**src/rtl/float2int32_seq.sv**
```systemverilog
// Sequential IEEE-754 single-precision to signed 32-bit integer converter.
// Truncates toward zero, saturates on overflow/inf, one shift bit per cycle.
`timescale 1ns/1ps
module float2int32_seq #(
    parameter logic [31:0] SAT_POS = 32'h7FFFFFFF,
    parameter logic [31:0] SAT_NEG = 32'h80000000,
    parameter logic [31:0] NAN_VAL = 32'h00000000
) (
    input  logic        clk,
    input  logic        rst,
    input  logic        val,
    input  logic [31:0] in_f32,
    output logic        busy,
    output logic        rdy,
    output logic [31:0] out_int,
    output logic        ovf,
    output logic        nan
);

    localparam int unsigned W  = 32;
    localparam int unsigned EW = 8;
    localparam int unsigned FW = 23;
    localparam int unsigned NW = 5;

    typedef enum logic [1:0] {IDLE, SHIFT, DONE} state_t;
    typedef enum logic [1:0] {CLS_NUM, CLS_ZERO, CLS_NAN, CLS_SAT} cls_t;

    state_t          r_state;
    cls_t            r_cls;
    logic            r_sign;
    logic            r_left;
    logic            r_sat_ovf;
    logic [W-1:0]    r_mag;
    logic [NW-1:0]   r_n;
    logic            r_busy;
    logic            r_rdy;
    logic [W-1:0]    r_out;
    logic            r_ovf;
    logic            r_nan;

    logic [EW-1:0]   w_exp;
    logic [FW-1:0]   w_frac;
    cls_t            w_cls;
    logic [NW-1:0]   w_n;
    logic            w_left;
    logic            w_sat_ovf;
    logic [W-1:0]    w_res;

    assign w_exp  = in_f32[30:23];
    assign w_frac = in_f32[22:0];

    // Classify the incoming operand; shift count is |E - 150| (i.e. |e - 23|)
    always_comb begin
        w_cls     = CLS_NUM;
        w_n       = '0;
        w_left    = 1'b0;
        w_sat_ovf = 1'b1;
        if (w_exp == 8'hFF && w_frac != '0) begin
            w_cls = CLS_NAN;
        end else if (w_exp == 8'hFF) begin
            w_cls = CLS_SAT;
        end else if (w_exp >= 8'd158) begin
            w_cls     = CLS_SAT;
            w_sat_ovf = (in_f32 != 32'hCF000000);
        end else if (w_exp < 8'd127) begin
            w_cls = CLS_ZERO;
        end else if (w_exp >= 8'd150) begin
            w_left = 1'b1;
            w_n    = NW'(w_exp - 8'd150);
        end else begin
            w_n    = NW'(8'd150 - w_exp);
        end
    end

    // Final value loaded on the edge entering DONE
    always_comb begin
        w_res = '0;
        case (r_cls)
            CLS_NAN:  w_res = NAN_VAL;
            CLS_SAT:  w_res = r_sign ? SAT_NEG : SAT_POS;
            CLS_ZERO: w_res = '0;
            default:  w_res = r_sign ? (W'(0) - r_mag) : r_mag;
        endcase
    end

    always_ff @(posedge clk or negedge rst) begin
        if (!rst) begin
            r_state   <= IDLE;
            r_cls     <= CLS_ZERO;
            r_sign    <= 1'b0;
            r_left    <= 1'b0;
            r_sat_ovf <= 1'b0;
            r_mag     <= '0;
            r_n       <= '0;
            r_busy    <= 1'b0;
            r_rdy     <= 1'b0;
            r_out     <= '0;
            r_ovf     <= 1'b0;
            r_nan     <= 1'b0;
        end else begin
            r_rdy <= 1'b0;
            case (r_state)
                IDLE: begin
                    if (val) begin
                        r_sign    <= in_f32[31];
                        r_mag     <= {8'd0, 1'b1, w_frac};
                        r_cls     <= w_cls;
                        r_n       <= w_n;
                        r_left    <= w_left;
                        r_sat_ovf <= w_sat_ovf;
                        r_busy    <= 1'b1;
                        r_state   <= SHIFT;
                    end
                end
                SHIFT: begin
                    if (r_n != '0) begin
                        r_mag <= r_left ? (r_mag << 1) : (r_mag >> 1);
                        r_n   <= r_n - NW'(1);
                    end else begin
                        r_out   <= w_res;
                        r_ovf   <= (r_cls == CLS_SAT) && r_sat_ovf;
                        r_nan   <= (r_cls == CLS_NAN);
                        r_rdy   <= 1'b1;
                        r_state <= DONE;
                    end
                end
                DONE: begin
                    r_busy  <= 1'b0;
                    r_state <= IDLE;
                end
                default: begin
                    r_busy  <= 1'b0;
                    r_state <= IDLE;
                end
            endcase
        end
    end

    assign busy    = r_busy;
    assign rdy     = r_rdy;
    assign out_int = r_out;
    assign ovf     = r_ovf;
    assign nan     = r_nan;

endmodule

```
**config.mk**
```make
export PLATFORM = ihp-sg13g2
export DESIGN_NAME = float2int32_seq
export DESIGN_NICKNAME = d
export VERILOG_FILES = /design/src/rtl/float2int32_seq.sv
export SDC_FILE = /design/constraint.sdc
export NUM_CORES = 1
export LEC_CHECK = 0
export BUFFER_PORTS_ARGS = -buffer_cell sg13g2_buf_2
export CORE_MARGIN = 20
export CORE_UTILIZATION = 45
export DETAILED_ROUTE_END_ITERATION = 16
export PLACE_DENSITY_LB_ADDON = 0.12
export SYNTH_ARGS = -nofsm -noshare
export SYNTH_HDL_FRONTEND = slang
export SYNTH_SLANG_ARGS = --single-unit
```
**constraint.sdc**
```tcl
create_clock -name clk -period 1.55 [get_ports clk]
set_input_delay 0.3875 -clock clk [delete_from_list [all_inputs] [get_ports clk]]
set_output_delay 0.3875 -clock clk [all_outputs]
set_load 0.005 [all_outputs]
```
* Word level (Yosys, flattened, before mapping)
Cells that the tools add are included.
** Storage, ports and cells
- Word-level logic and storage cells :: 76
- Output and inout bits :: 36
- Input bits :: 35
- Flip-flop bits (word level) :: 80
** Operators by class
- Magnitude comparators :: 3
- Equal/unequal tests :: 9
- Add/sub/neg operators :: 4
- Reductions and logical operators :: 12
- Bitwise logic cells :: 2
- Mux-type cells :: 34
** Operator list (number)
- 32-bit two-way mux :: 5
- 32-bit case mux with 2 select lines :: 2
- 5-bit two-way mux :: 7
- 32-bit != test, second input constant :: 1
- 1-bit by 32-bit subtractor with 32-bit output, first input constant :: 1
- 23-bit nonzero test :: 1
- 8-bit greater-or-equal comparator, second input constant :: 2
- 1-bit two-way mux :: 12
- 2-bit two-way mux :: 5
- 5-bit case mux with 2 select lines :: 1
- 8-bit == test, second input constant :: 1
- 8-bit by 7-bit < comparator with 1-bit output, second input constant :: 1
- 2-bit AND reduction :: 4
- 2-bit != test, second input constant :: 3
- 5-bit nonzero test :: 1
- 5-bit by 1-bit subtractor with 5-bit output, second input constant :: 1
- 5-bit subtractor, first input constant :: 1
- 5-bit subtractor, second input constant :: 1
- 2-bit by 1-bit == test with 1-bit output, second input constant :: 2
- 2-bit == test, second input constant :: 2
- 2-bit case mux with 2 select lines :: 1
- 3-bit AND reduction :: 1
- 1-bit logical AND :: 2
- 2-bit zero test :: 1
- other kinds (4) :: 5

* Longest topological paths before layout
Gate-level depths: netlist of run 1.
- Depth after elaboration :: 8
- Mapped depth :: 8
- Gate-level depth less buffers :: 6

* Worst setup path before layout of run 1
OpenSTA, ideal clock, no wires.
- Path type :: reg-to-reg
- Start :: register r_mag[18]
- End :: register r_out[30], in the netlist out_int[30]
- Buffers on the path :: 2
- Cell stages (with the launch flop) :: 8
- Clock period less this slack :: 1.274 ns
- Library setup time :: 0.127 ns
- Setup slack :: 0.276 ns
- Required time :: 1.423 ns
- Arrival :: 1.147 ns
- Cells stage by stage :: dfrbpq_1 > buf_16 > nor4_2 > nand4_1 > buf_4 > nor4_2 > mux2_1 > o21ai_1
** On the way
- Longest elaborated chain between the ends :: 3
** RTL lines
- start, declared :: line 33 : logic [W-1:0] r_mag;
- start signal, assigned :: line 106 : r_mag <= {8'd0, 1'b1, w_frac};
- start signal, assigned :: line 117 : r_mag <= r_left ? (r_mag << 1) : (r_mag >> 1);
- 1-bit by 32-bit subtractor with 32-bit output :: line 82 : default: w_res = r_sign ? (W'(0) - r_mag) : r_mag;
- 32-bit two-way mux :: line 82
- 32-bit case mux with 2 select lines :: line 78 : case (r_cls)
- end signal, assigned :: line 120 : r_out <= w_res;
- end, declared :: line 37 : logic [W-1:0] r_out;
No other way between the ends.
A chain may end at the register's enable or synchronous reset.

* Worst setup path after layout of run 1
- Start :: register r_n[2]
- End :: register r_out[0], in the netlist out_int[0]
** On the way
- Longest elaborated chain between the ends :: 3
** RTL lines
- start, declared :: line 34 : logic [NW-1:0] r_n;
- start signal, assigned :: line 108 : r_n <= w_n;
- start signal, assigned :: line 118 : r_n <= r_n - NW'(1);
- 5-bit nonzero test :: line 116 : if (r_n != '0) begin
- 1-bit NOT (no source line)
- 2-bit AND reduction (no source line)
No other way between the ends.

==> results.py, run 1 <==
metrics = {
    "outcome": {
        "result_of_the_run": "finished, violations left",
        "failing_checks": "fanout limit",
    },
    "timing": {
        "rsz0062_at_grt": "false",
        "number_of_endpoints_failing_setup_at_the_final_stage": 0,
        "worst_clock_skew_ns": 0.0138,
        "fmax_mhz": 711,
        "fin_setup_tns_ns": 0,
        "timing.final.crit_period_ns": 1.41,
        "hold_viol_final": 0,
        "post-route-period-util": 0.907,
        "tightest_slew_ns": 0.314,
        "max_fanout_violation_count": 1,
        "maxSlewViolCount": 0,
        "worst_slew_margin_rel": 0.875,
    },
    "setup_path": {
        "path_cells": "nor3_1, nand3_1, buf_4, buf_1, buf_1, buf_1, buf_1, a22oi_1",
        "crit_required_ns": 1.72,
        "regToRegStartpoint": "r_n[2]$_DFFE_PN0P_",
        "critPathArrivalTime_ns": 1.58,
        "worst-setup-path-type": "reg -> reg",
        "timing.critical_path.slowest_cell_delay_ns": 0.20,
        "critPathSlowestCell": "sg13g2_dfrbpq_1",
        "worst_r2r_path_depth": 8,
        "critical_path.startpoint_type": "flop",
        "ff2ff_setup_slack_ns": 0.14,
        "critical-path-top-cell-by-count": "sg13g2_buf_1",
        "crit_path_end_kind": "flop",
        "worst_r2r_endpoint": "out_int[0]$_DFFE_PN0P_",
        "critical_path.max_fanout": 7,
    },
    "route": {
        "detail_route.iter0.violations": 343,
        "drt-pass1-iter-count": 4,
        "drt-wirelength-per-cell_um": 25.5,
        "drcViolationCount": 0,
        "vias_per_cell": 6.27,
        "drt.antenna.violating_nets": 0,
        "drt_wl_total_um": 21000,
        "route.vias.total": 5175,
    },
    "synthesis": {
        "synth-seq-area-share": 0.403,
        "post-synth-top-area-fraction": 0.403,
        "synthTopCellsByCount": "sg13g2_nand2_1 (83), sg13g2_dfrbpq_1 (80), sg13g2_o21ai_1 (70)",
        "synth-main-ff-cell": "sg13g2_dfrbpq_1",
        "synth_nets": 736,
        "synth_warnings": 1,
        "netlist_instances": 701,
        "synth_seq_cells": 80,
        "syn_area_per_cell_um2": 13.9,
        "synth_most_common_cell": "sg13g2_nand2_1",
        "yosysUniqueCellTypes": 34,
        "ys_top_cells_by_area": "sg13g2_dfrbpq_1 (40%), sg13g2_o21ai_1 (6.5%), sg13g2_a21oi_1 (6.3%)",
        "netlist_area_before_placement_um2": 9730,
        "cell_type_contributing_the_most_total_cell_area_after_synthesis": "sg13g2_dfrbpq_1",
    },
    "clocking": {
        "max_h_tree_level": 4,
        "clk_pin_slew_ns": 0.03,
        "tritoncts": "built",
        "cts_buffers": 17,
        "cts_repair_resize_count": 0,
        "ctsRootBufferMaster": "sg13g2_buf_8",
        "worstSkewPairLatency_ns": 0.30,
        "clock_sink_count": 80,
        "clock_tree.buffer_depth": 2,
    },
    "power": {
        "finalPower_mw": 10.7,
        "power.density_nw_per_um2": 944,
        "vdd_ir_drop_max_uv": 8350,
        "cell_leakage_power_nw": 661,
    },
    "min_path": {
        "min_path_cells": 3,
        "min_path_type": "in -> reg",
        "critical_hold_path_startpoint": "in_f32[31]",
        "hold-path-endpoint": "r_sign$_DFFE_PN0P_",
    },
    "grt": {
        "grt_pass1_vias": 5274,
        "grt_overflow": 0,
        "antenna_found_initial": 0,
        "grt_start_max_net_pins": 17,
        "grt_usage": 0.0833,
        "grt_first_pass_wirelength_um": 33600,
    },
    "cells_and_area": {
        "post_route_cells_drive_above_1_share": 0.131,
        "final-seq-area_um2": 3920,
        "multi_input_area_um2": 4930,
        "fillers": 1265,
        "area_delta_synth_final_pct": 16.5,
        "fin_nets": 863,
        "n_antenna_cell": 0,
    },
    "place": {
        "port_buffers": 70,
        "weighted_congestion_at_the_end_of_routability_driven_global_placement": 0.518,
        "place_hpwl_um": 16800,
    },
    "floorplan": {
        "effective_utilization_at_floorplan": 0.461,
        "top_level_ports": 71,
        "chipWidth_um": 187,
        "rows": 38,
        "fp.dieArea_um2": 35000,
        "core_um2": 21100,
        "tapcell.inserted": 0,
        "die_h_um": 187,
    },
    "flow_run": {
        "max_cap_violations": 0,
    },
}
[power breakdown]
part           switching (mW)  total (mW)  internal (mW)
clock network           0.659        2.20           1.54
logic                    2.33        4.05           1.71
registers               0.403        4.45           4.05
[worst max-delay path by stage]
stage / slack [ns] / startpoint / to
5_1_grt: 0.01 / r_n[0]$_DFFE_PN0P_ / r_mag[31]$_DFFE_PN0P_
3_5_place_dp: 0.01 / in_f32[11] / r_cls[0]$_DFFE_PN1P_
2_1_floorplan: 0.28 / r_mag[18]$_DFFE_PN0P_ / out_int[30]$_DFFE_PN0P_
6_report: 0.14 / r_n[2]$_DFFE_PN0P_ / out_int[0]$_DFFE_PN0P_
4_1_cts: 0.12 / r_n[2]$_DFFE_PN0P_ / out_int[0]$_DFFE_PN0P_
3_3_place_gp: 0.002 / in_f32[11] / r_cls[0]$_DFFE_PN1P_
[per-stage QoR]
step	cell area (µm²)	cells	hold slack, ns	setup WS, ns	utilization
6_report	11300	826	0.270	0.144	0.537
5_1_grt	11300	826	0.255	0.0101	0.537
4_1_cts	11300	824	0.243	0.121	0.536
3_5_place_dp	10600	807	0.283	0.00952	0.500
3_3_place_gp	10600	807	0.276	0.00167	0.500
2_1_floorplan	9730	701	0.268	0.276	-
[cell usage in the layout (no fill, tap or decap)]
cell type | netlist | layout
sg13g2_and2_1 | 6 | 6
sg13g2_nor2b_2 | 1 | 1
sg13g2_nor2b_1 | 13 | 13
sg13g2_nand3b_1 | 8 | 8
sg13g2_nor4_1 | 13 | 13
sg13g2_buf_16 | 1 | 16
sg13g2_xnor2_1 | 8 | 8
sg13g2_a21oi_1 | 68 | 68
sg13g2_nor2_1 | 35 | 35
sg13g2_buf_8 | 1 | 3
sg13g2_or2_1 | 7 | 7
sg13g2_a221oi_1 | 4 | 4
sg13g2_nand4_1 | 17 | 17
sg13g2_nand2_1 | 83 | 83
sg13g2_nor4_2 | 4 | 4
sg13g2_o21ai_1 | 70 | 70
sg13g2_and4_1 | 1 | 1
sg13g2_nor3_2 | 3 | 3
sg13g2_a21o_1 | 16 | 16
sg13g2_buf_1 | 55 | 107
sg13g2_a22oi_1 | 21 | 21
sg13g2_a21oi_2 | 1 | 1
sg13g2_nand2b_1 | 40 | 40
sg13g2_nor3_1 | 31 | 31
sg13g2_xor2_1 | 1 | 1
sg13g2_or3_1 | 4 | 4
sg13g2_mux2_1 | 13 | 13
sg13g2_buf_4 | 5 | 3
sg13g2_dfrbpq_1 | 80 | 80
sg13g2_or4_1 | 6 | 6
sg13g2_nand3_1 | 26 | 26
sg13g2_and3_1 | 8 | 8
sg13g2_buf_2 | 19 | 77
sg13g2_inv_1 | 32 | 32
[flip-flops by register name (all words and copies together), names as in the netlist]
signal,cells
r_n,5
busy,1
r_cls,2
r_sign,1
nan,1
r_sat_ovf,1
r_left,1
out_int,32
ovf,1
r_state,2
rdy,1
r_mag,32
[cell families (layout without fill, tap and decap cells)]
group                  after synthesis  in the layout  share of synthesized area
AO/OA/AOI/OAI                      180            180                      0.180
XOR/XNOR                             9              9                     0.0134
buffers and inverters              113            238                     0.0912
flip-flops                          80             80                      0.403
multiplexers                        13             13                     0.0242
AND/OR/NAND/NOR                    306            306                      0.288
[per-layer routing]
metal	part of all wire	wire length, µm	GRT usage
Metal2	0.48	10100	0.192
Metal3	0.49	10300	0.144
Metal5	0	0	0
Metal4	0.028	581	0.00220
[layout make-up]
class / count / area share
Multi-Input combinational cell: 508 / 0.435
Timing Repair Buffer: 189 / 0.138
Clock buffer: 17 / 0.0661
Inverter: 32 / 0.0154
Sequential cell: 80 / 0.346
[what timing repair did]
action / 4_1_cts / 5_1_grt
hold buffers: 0 / 0
endpoints found under the setup margin: 0 / 7
setup buffers: 0 / 2
[worst max-delay path: cells and delay by family (launching register included)]
family                 cells  cell delay, ns
flip-flops                 1            0.20
buffers and inverters      5            0.72
AO/OA/AOI/OAI              1            0.11
AND/OR/NAND/NOR            2            0.27
Power figures use the tool's default switching activity.
==> run 2, diff against run 1 <==
CORE_UTILIZATION = 49   (was 45)
==> run 2 against run 1 <==
Net effect:
- the flow still finishes with violations (fanout limit)
- combinational power increased by 3%
- wire length grew 0.88%
- first-iteration DRC count fell by 33%
- non-clock buffer count down 12
- maximum frequency up 1.0%
- die area shrank 6.4%
- register-to-register slack is essentially flat
- power rose by 1.1%
- clock-buffer cell count is the same
- worst hold slack got worse by 0.0094 ns
- critical endpoint is now out_int[3]$_DFFE_PN0P_
==> results.py, run 2 (synthesized netlist as in run 1, its figures left out) <==
metrics = {
    "outcome": {
        "result_of_the_run": "finished, violations left",
        "failing_checks": "fanout limit",
    },
    "clocking": {
        "ctsHoldBuffers": 0,
        "clock_sink_count": 80,
        "clk_pin_slew_ns": 0.03,
        "tritoncts": "built",
        "ctsRootBufferMaster": "sg13g2_buf_8",
        "post-cts-setup-buffer-count": 0,
        "clock_tree.buffer_depth": 2,
        "worstSkewPairLatency_ns": 0.30,
        "cts_repair_resize_count": 0,
        "max_h_tree_level": 4,
        "cts_buffers": 17,
    },
    "timing": {
        "worst_clock_skew_ns": 0.0201,
        "maxSlewViolCount": 0,
        "hold_viol_final": 0,
        "number_of_endpoints_failing_setup_at_the_final_stage": 0,
        "fin_setup_tns_ns": 0,
        "timing.final.crit_period_ns": 1.39,
        "worst_slew_margin_rel": 0.880,
        "post-route-period-util": 0.898,
        "tightest_slew_ns": 0.301,
        "fmax_mhz": 719,
        "rsz0062_at_grt": "false",
        "max_fanout_violation_count": 1,
    },
    "setup_path": {
        "critPathBufInv": 4,
        "worst_r2r_endpoint": "out_int[3]$_DFFE_PN0P_",
        "worst-setup-path-type": "reg -> reg",
        "timing.critical_path.slowest_cell_delay_ns": 0.20,
        "cpLargestDelayFamily": "buffers and inverters",
        "worst_r2r_path_depth": 7,
        "crit_required_ns": 1.72,
        "path_cells": "nor2_1, nand3_1, buf_2, buf_1, buf_1, buf_1, a22oi_1",
        "regToRegStartpoint": "r_n[0]$_DFFE_PN0P_",
        "critical_path.startpoint_type": "flop",
        "critPathArrivalTime_ns": 1.56,
        "critical_path.max_fanout": 8,
        "crit_path_end_kind": "flop",
        "critPathSlowestCell": "sg13g2_dfrbpq_1",
        "critical-path-top-cell-by-count": "sg13g2_buf_1",
        "ff2ff_setup_slack_ns": 0.16,
    },
    "power": {
        "p_seq_frac": 0.411,
        "total_net_switching_power_mw": 3.43,
        "comb_power_share": 0.385,
        "power.share.switching": 0.317,
        "p_int_mw": 7.39,
        "cell_leakage_power_nw": 548,
        "power.density_nw_per_um2": 955,
        "power.clock.fraction": 0.204,
        "finalPower_mw": 10.8,
        "vdd_ir_drop_max_uv": 14500,
    },
    "floorplan": {
        "tapcell.inserted": 0,
        "fp.dieArea_um2": 32700,
        "effective_utilization_at_floorplan": 0.509,
        "rows": 36,
        "chipWidth_um": 181,
        "die_h_um": 181,
        "top_level_ports": 71,
        "core_um2": 19100,
    },
    "grt": {
        "grt_first_pass_wirelength_um": 33800,
        "grt_start_max_net_pins": 17,
        "grt_pass1_vias": 5252,
        "grt_overflow": 0,
        "antenna_found_initial": 0,
        "grt_usage": 0.0884,
    },
    "route": {
        "drcViolationCount": 0,
        "drt_wl_total_um": 21200,
        "route.vias.total": 5289,
        "drt.antenna.violating_nets": 0,
        "drt-pass1-iter-count": 4,
        "vias_per_cell": 6.50,
        "detail_route.iter0.violations": 229,
        "drt-wirelength-per-cell_um": 26.1,
    },
    "place": {
        "placedCellCount": 797,
        "place_hpwl_um": 16900,
        "dpl_cell_area_um2": 10600,
        "port_buffers": 70,
        "weighted_congestion_at_the_end_of_routability_driven_global_placement": 0.531,
    },
    "min_path": {
        "critical_hold_path_startpoint": "in_f32[31]",
        "hold-path-endpoint": "r_sign$_DFFE_PN0P_",
        "min_path_cells": 3,
        "min_path_type": "in -> reg",
    },
    "cells_and_area": {
        "layout.cells.non_filler": 814,
        "fin_area_um2": 11300,
        "fillers": 1070,
        "final-seq-area_um2": 3920,
        "area_delta_synth_final_pct": 16.4,
        "layout.cells.most_common_list": "sg13g2_buf_1 (92), sg13g2_nand2_1 (83), sg13g2_dfrbpq_1 (80)",
        "post_route_cells_drive_above_1_share": 0.136,
        "share_of_the_core_filled_with_cells_in_the_final_layout": 0.592,
        "layout.cells.most_common": "sg13g2_buf_1",
        "fin_nets": 851,
        "multi_input_area_um2": 4930,
        "n_antenna_cell": 0,
    },
    "flow_run": {
        "max_cap_violations": 0,
    },
}
run 2: stage by stage:
| step | setup WS (ns) | hold WS, ns |
|---|---|---|
| final | 0.159 | 0.261 |
| after global routing | 0.0744 | 0.237 |
| after CTS | 0.175 | 0.253 |
| after detailed placement | 0.0960 | 0.282 |
| after global placement | 0.0826 | 0.274 |
| after floorplan | 0.276 | 0.268 |
run 2: cell type report:
type / count / area share
multi-input cells: 508 / 0.435
flip-flops and latches: 80 / 0.346
clock buffers: 17 / 0.0661
inverters: 32 / 0.0154
repair buffers: 177 / 0.138
run 2: worst max path at each step:
stage	start	to	slack, ns	cells after the start
3_3_place_gp	in_f32[11]	r_cls[0]$_DFFE_PN1P_	0.08	7
6_report	r_n[0]$_DFFE_PN0P_	out_int[3]$_DFFE_PN0P_	0.16	7
3_5_place_dp	in_f32[11]	r_cls[0]$_DFFE_PN1P_	0.1	7
4_1_cts	r_n[2]$_DFFE_PN0P_	out_int[3]$_DFFE_PN0P_	0.18	7
5_1_grt	r_n[0]$_DFFE_PN0P_	out_int[4]$_DFFE_PN0P_	0.07	7
2_1_floorplan	r_mag[18]$_DFFE_PN0P_	out_int[30]$_DFFE_PN0P_	0.28	7
run 2: power by group through the flow:
| stage | clock network (mW) | logic, mW | registers, mW |
|---|---|---|---|
| CTS | 2.23 | 4.17 | 4.45 |
| global route | 2.32 | 4.64 | 4.52 |
| global placement | 0 | 4.03 | 4.45 |
| floorplan | 0 | 2.83 | 4.31 |
| detailed placement | 0 | 4.13 | 4.47 |
| finish | 2.20 | 4.17 | 4.45 |
run 2: worst register-to-register path, delay by kind of cell, from the launching register on:
| family | cells | stage delay, ns |
|---|---|---|
| flops | 1 | 0.20 |
| simple gates | 2 | 0.29 |
| compound gates | 1 | 0.10 |
| buf+inv | 4 | 0.67 |
run 2: layer usage:
layer | vias up | track usage | part of all wire | routed length [µm]
Metal1 | 2706 | - | - | -
Metal5 | - | 0 | 0 | 0
Metal2 | 2444 | 0.208 | 0.48 | 10200
Metal3 | 139 | 0.151 | 0.49 | 10400
Metal4 | 0 | 0.000957 | 0.029 | 621
==> run 3, diff against run 2 <==
PLACE_DENSITY = 0.77   (was not set)
PLACE_DENSITY_LB_ADDON = not set   (was 0.12)
==> run 3 against run 2 <==
Net effect:
- maximum frequency is 3.3% lower
- sequential power is 0.9% higher
- clock-buffer cell count stayed put
- the flow still finishes with violations (fanout limit)
- final cell count is 0.49% lower
- clock power hardly changed
- largest power group unchanged
- clock skew is 0.0070 ns lower
==> results.py, run 3 (synthesized netlist as in run 1, its figures left out) <==
metrics = {
    "floorplan": {
        "chipWidth_um": 181,
        "core_um2": 19100,
        "top_level_ports": 71,
        "rows": 36,
        "fp.dieArea_um2": 32700,
        "tapcell.inserted": 0,
        "die_h_um": 181,
        "effective_utilization_at_floorplan": 0.509,
    },
    "clocking": {
        "clock_tree.buffer_depth": 2,
        "cts_repair_resize_count": 0,
        "clock_sink_count": 80,
        "ctsRootBufferMaster": "sg13g2_buf_8",
        "clk_pin_slew_ns": 0.03,
        "worstSkewPairLatency_ns": 0.30,
        "tritoncts": "built",
        "cts_buffers": 17,
        "max_h_tree_level": 4,
    },
    "power": {
        "cell_leakage_power_nw": 552,
        "vdd_ir_drop_max_uv": 9870,
        "power.density_nw_per_um2": 945,
    },
    "cells_and_area": {
        "post_route_cells_drive_above_1_share": 0.138,
        "fillers": 1085,
        "layout.cells.non_filler": 810,
        "area_delta_synth_final_pct": 15.2,
        "layout.cells.most_common_list": "sg13g2_buf_1 (87), sg13g2_nand2_1 (83), sg13g2_buf_2 (82)",
        "layout.cells.most_common": "sg13g2_buf_1",
        "fin_nets": 847,
        "n_antenna_cell": 0,
    },
    "route": {
        "drt-wirelength-per-cell_um": 25.4,
        "detailroute.wirelength.metal4_um": 1140,
        "drt.antenna.violating_nets": 0,
        "drcViolationCount": 0,
        "drt-metal2-wl_um": 10300,
        "detail_route.iter0.violations": 263,
        "vias_per_cell": 6.57,
        "drt_wl_total_um": 20600,
        "route.vias.total": 5319,
        "wl_metal3_um": 9160,
        "drt-pass1-iter-count": 4,
    },
    "outcome": {
        "failing_checks": "fanout limit",
        "result_of_the_run": "finished, violations left",
    },
    "timing": {
        "post-route-period-util": 0.928,
        "worst_slew_margin_rel": 0.873,
        "number_of_endpoints_failing_setup_at_the_final_stage": 0,
        "max_fanout_violation_count": 1,
        "rsz0062_at_grt": "false",
        "fin_setup_tns_ns": 0,
        "worst_clock_skew_ns": 0.0131,
        "timing.final.crit_period_ns": 1.44,
        "fmax_mhz": 695,
        "maxSlewViolCount": 0,
        "hold_viol_final": 0,
        "tightest_slew_ns": 0.318,
    },
    "grt": {
        "grt_usage": 0.0844,
        "antenna_found_initial": 0,
        "grt_pass1_vias": 5216,
        "grt_start_max_net_pins": 17,
        "grt_overflow": 0,
        "grt_first_pass_wirelength_um": 32700,
    },
    "place": {
        "weighted_congestion_at_the_end_of_routability_driven_global_placement": 0.546,
        "place_hpwl_um": 16400,
        "placedCellCount": 791,
        "port_buffers": 70,
    },
    "setup_path": {
        "ff2ff_setup_slack_ns": 0.11,
        "crit_path_end_kind": "flop",
        "critPathArrivalTime_ns": 1.59,
        "critical_path.startpoint_type": "flop",
        "worst-setup-path-type": "reg -> reg",
        "regToRegStartpoint": "r_mag[23]$_DFFE_PN0P_",
        "crit_required_ns": 1.70,
        "worst_r2r_path_depth": 5,
        "critical_path.max_fanout": 6,
        "worst_r2r_endpoint": "out_int[31]$_DFFE_PN0P_",
    },
    "min_path": {
        "min_path_type": "reg -> reg",
        "critical_hold_path_startpoint": "nan$_DFFE_PN0P_",
        "min_path_cells": 2,
        "hold-path-endpoint": "nan$_DFFE_PN0P_",
    },
    "flow_run": {
        "max_cap_violations": 0,
    },
}
-- run 3: cell type report --
class	count	area [µm²]	area share
Timing Repair Buffer	173	1440	0.129
Clock buffer	17	749	0.0668
Sequential cell	80	3920	0.350
Multi-Input combinational cell	508	4930	0.439
Inverter	32	174	0.0155
-- run 3: report_power, final --
group          switching (mW)  internal, mW  total (mW)
Combinational            2.27          1.65        3.93
Clock                   0.641          1.54        2.18
Sequential              0.438          4.05        4.49
Total                    3.35          7.25        10.6
-- run 3: critical path, cell delays in order (launching register included) --
cell,delay (ns)
sg13g2_dfrbpq_1,0.23
sg13g2_nor4_1,0.19
sg13g2_nand4_1,0.32
sg13g2_nor4_2,0.28
sg13g2_a21oi_2,0.10
sg13g2_a221oi_1,0.17
-- run 3: worst max path at each step --
stage,from,end,slack (ns),cells after the start
final,r_mag[23]$_DFFE_PN0P_,out_int[31]$_DFFE_PN0P_,0.11,5
after global routing,r_mag[23]$_DFFE_PN0P_,out_int[31]$_DFFE_PN0P_,0.03,5
after CTS,r_n[0]$_DFFE_PN0P_,out_int[6]$_DFFE_PN0P_,0.14,6
after detailed placement,in_f32[11],r_cls[0]$_DFFE_PN1P_,0.09,7
after global placement,in_f32[11],r_cls[0]$_DFFE_PN1P_,0.09,7
after floorplan,r_mag[18]$_DFFE_PN0P_,out_int[30]$_DFFE_PN0P_,0.28,7
-- run 3: repair_timing --
item | 4_1_cts | 5_1_grt
hold buffers | 0 | 0
setup buffers | 0 | 2
setup endpoints to repair | 0 | 4
endpoints found under the hold margin | 0 | 0
-- run 3: metrics by stage --
step	worst slack, ns	instance area (µm²)	hold slack [ns]	total power, mW	util
6_report	0.111	11200	0.287	10.6	0.586
3_3_place_gp	0.0932	10400	0.275	8.24	0.546
5_1_grt	0.0275	11200	0.277	11.2	0.586
4_1_cts	0.144	11200	0.275	10.6	0.585
3_5_place_dp	0.0920	10400	0.281	8.39	0.546
2_1_floorplan	0.276	9730	0.268	7.13	-
-- run 3: per-layer routing --
metal / GRT usage / part of all wire
Metal2: 0.212 / 0.50
Metal4: 0.00178 / 0.055
Metal3: 0.133 / 0.45
Metal5: 0 / 0
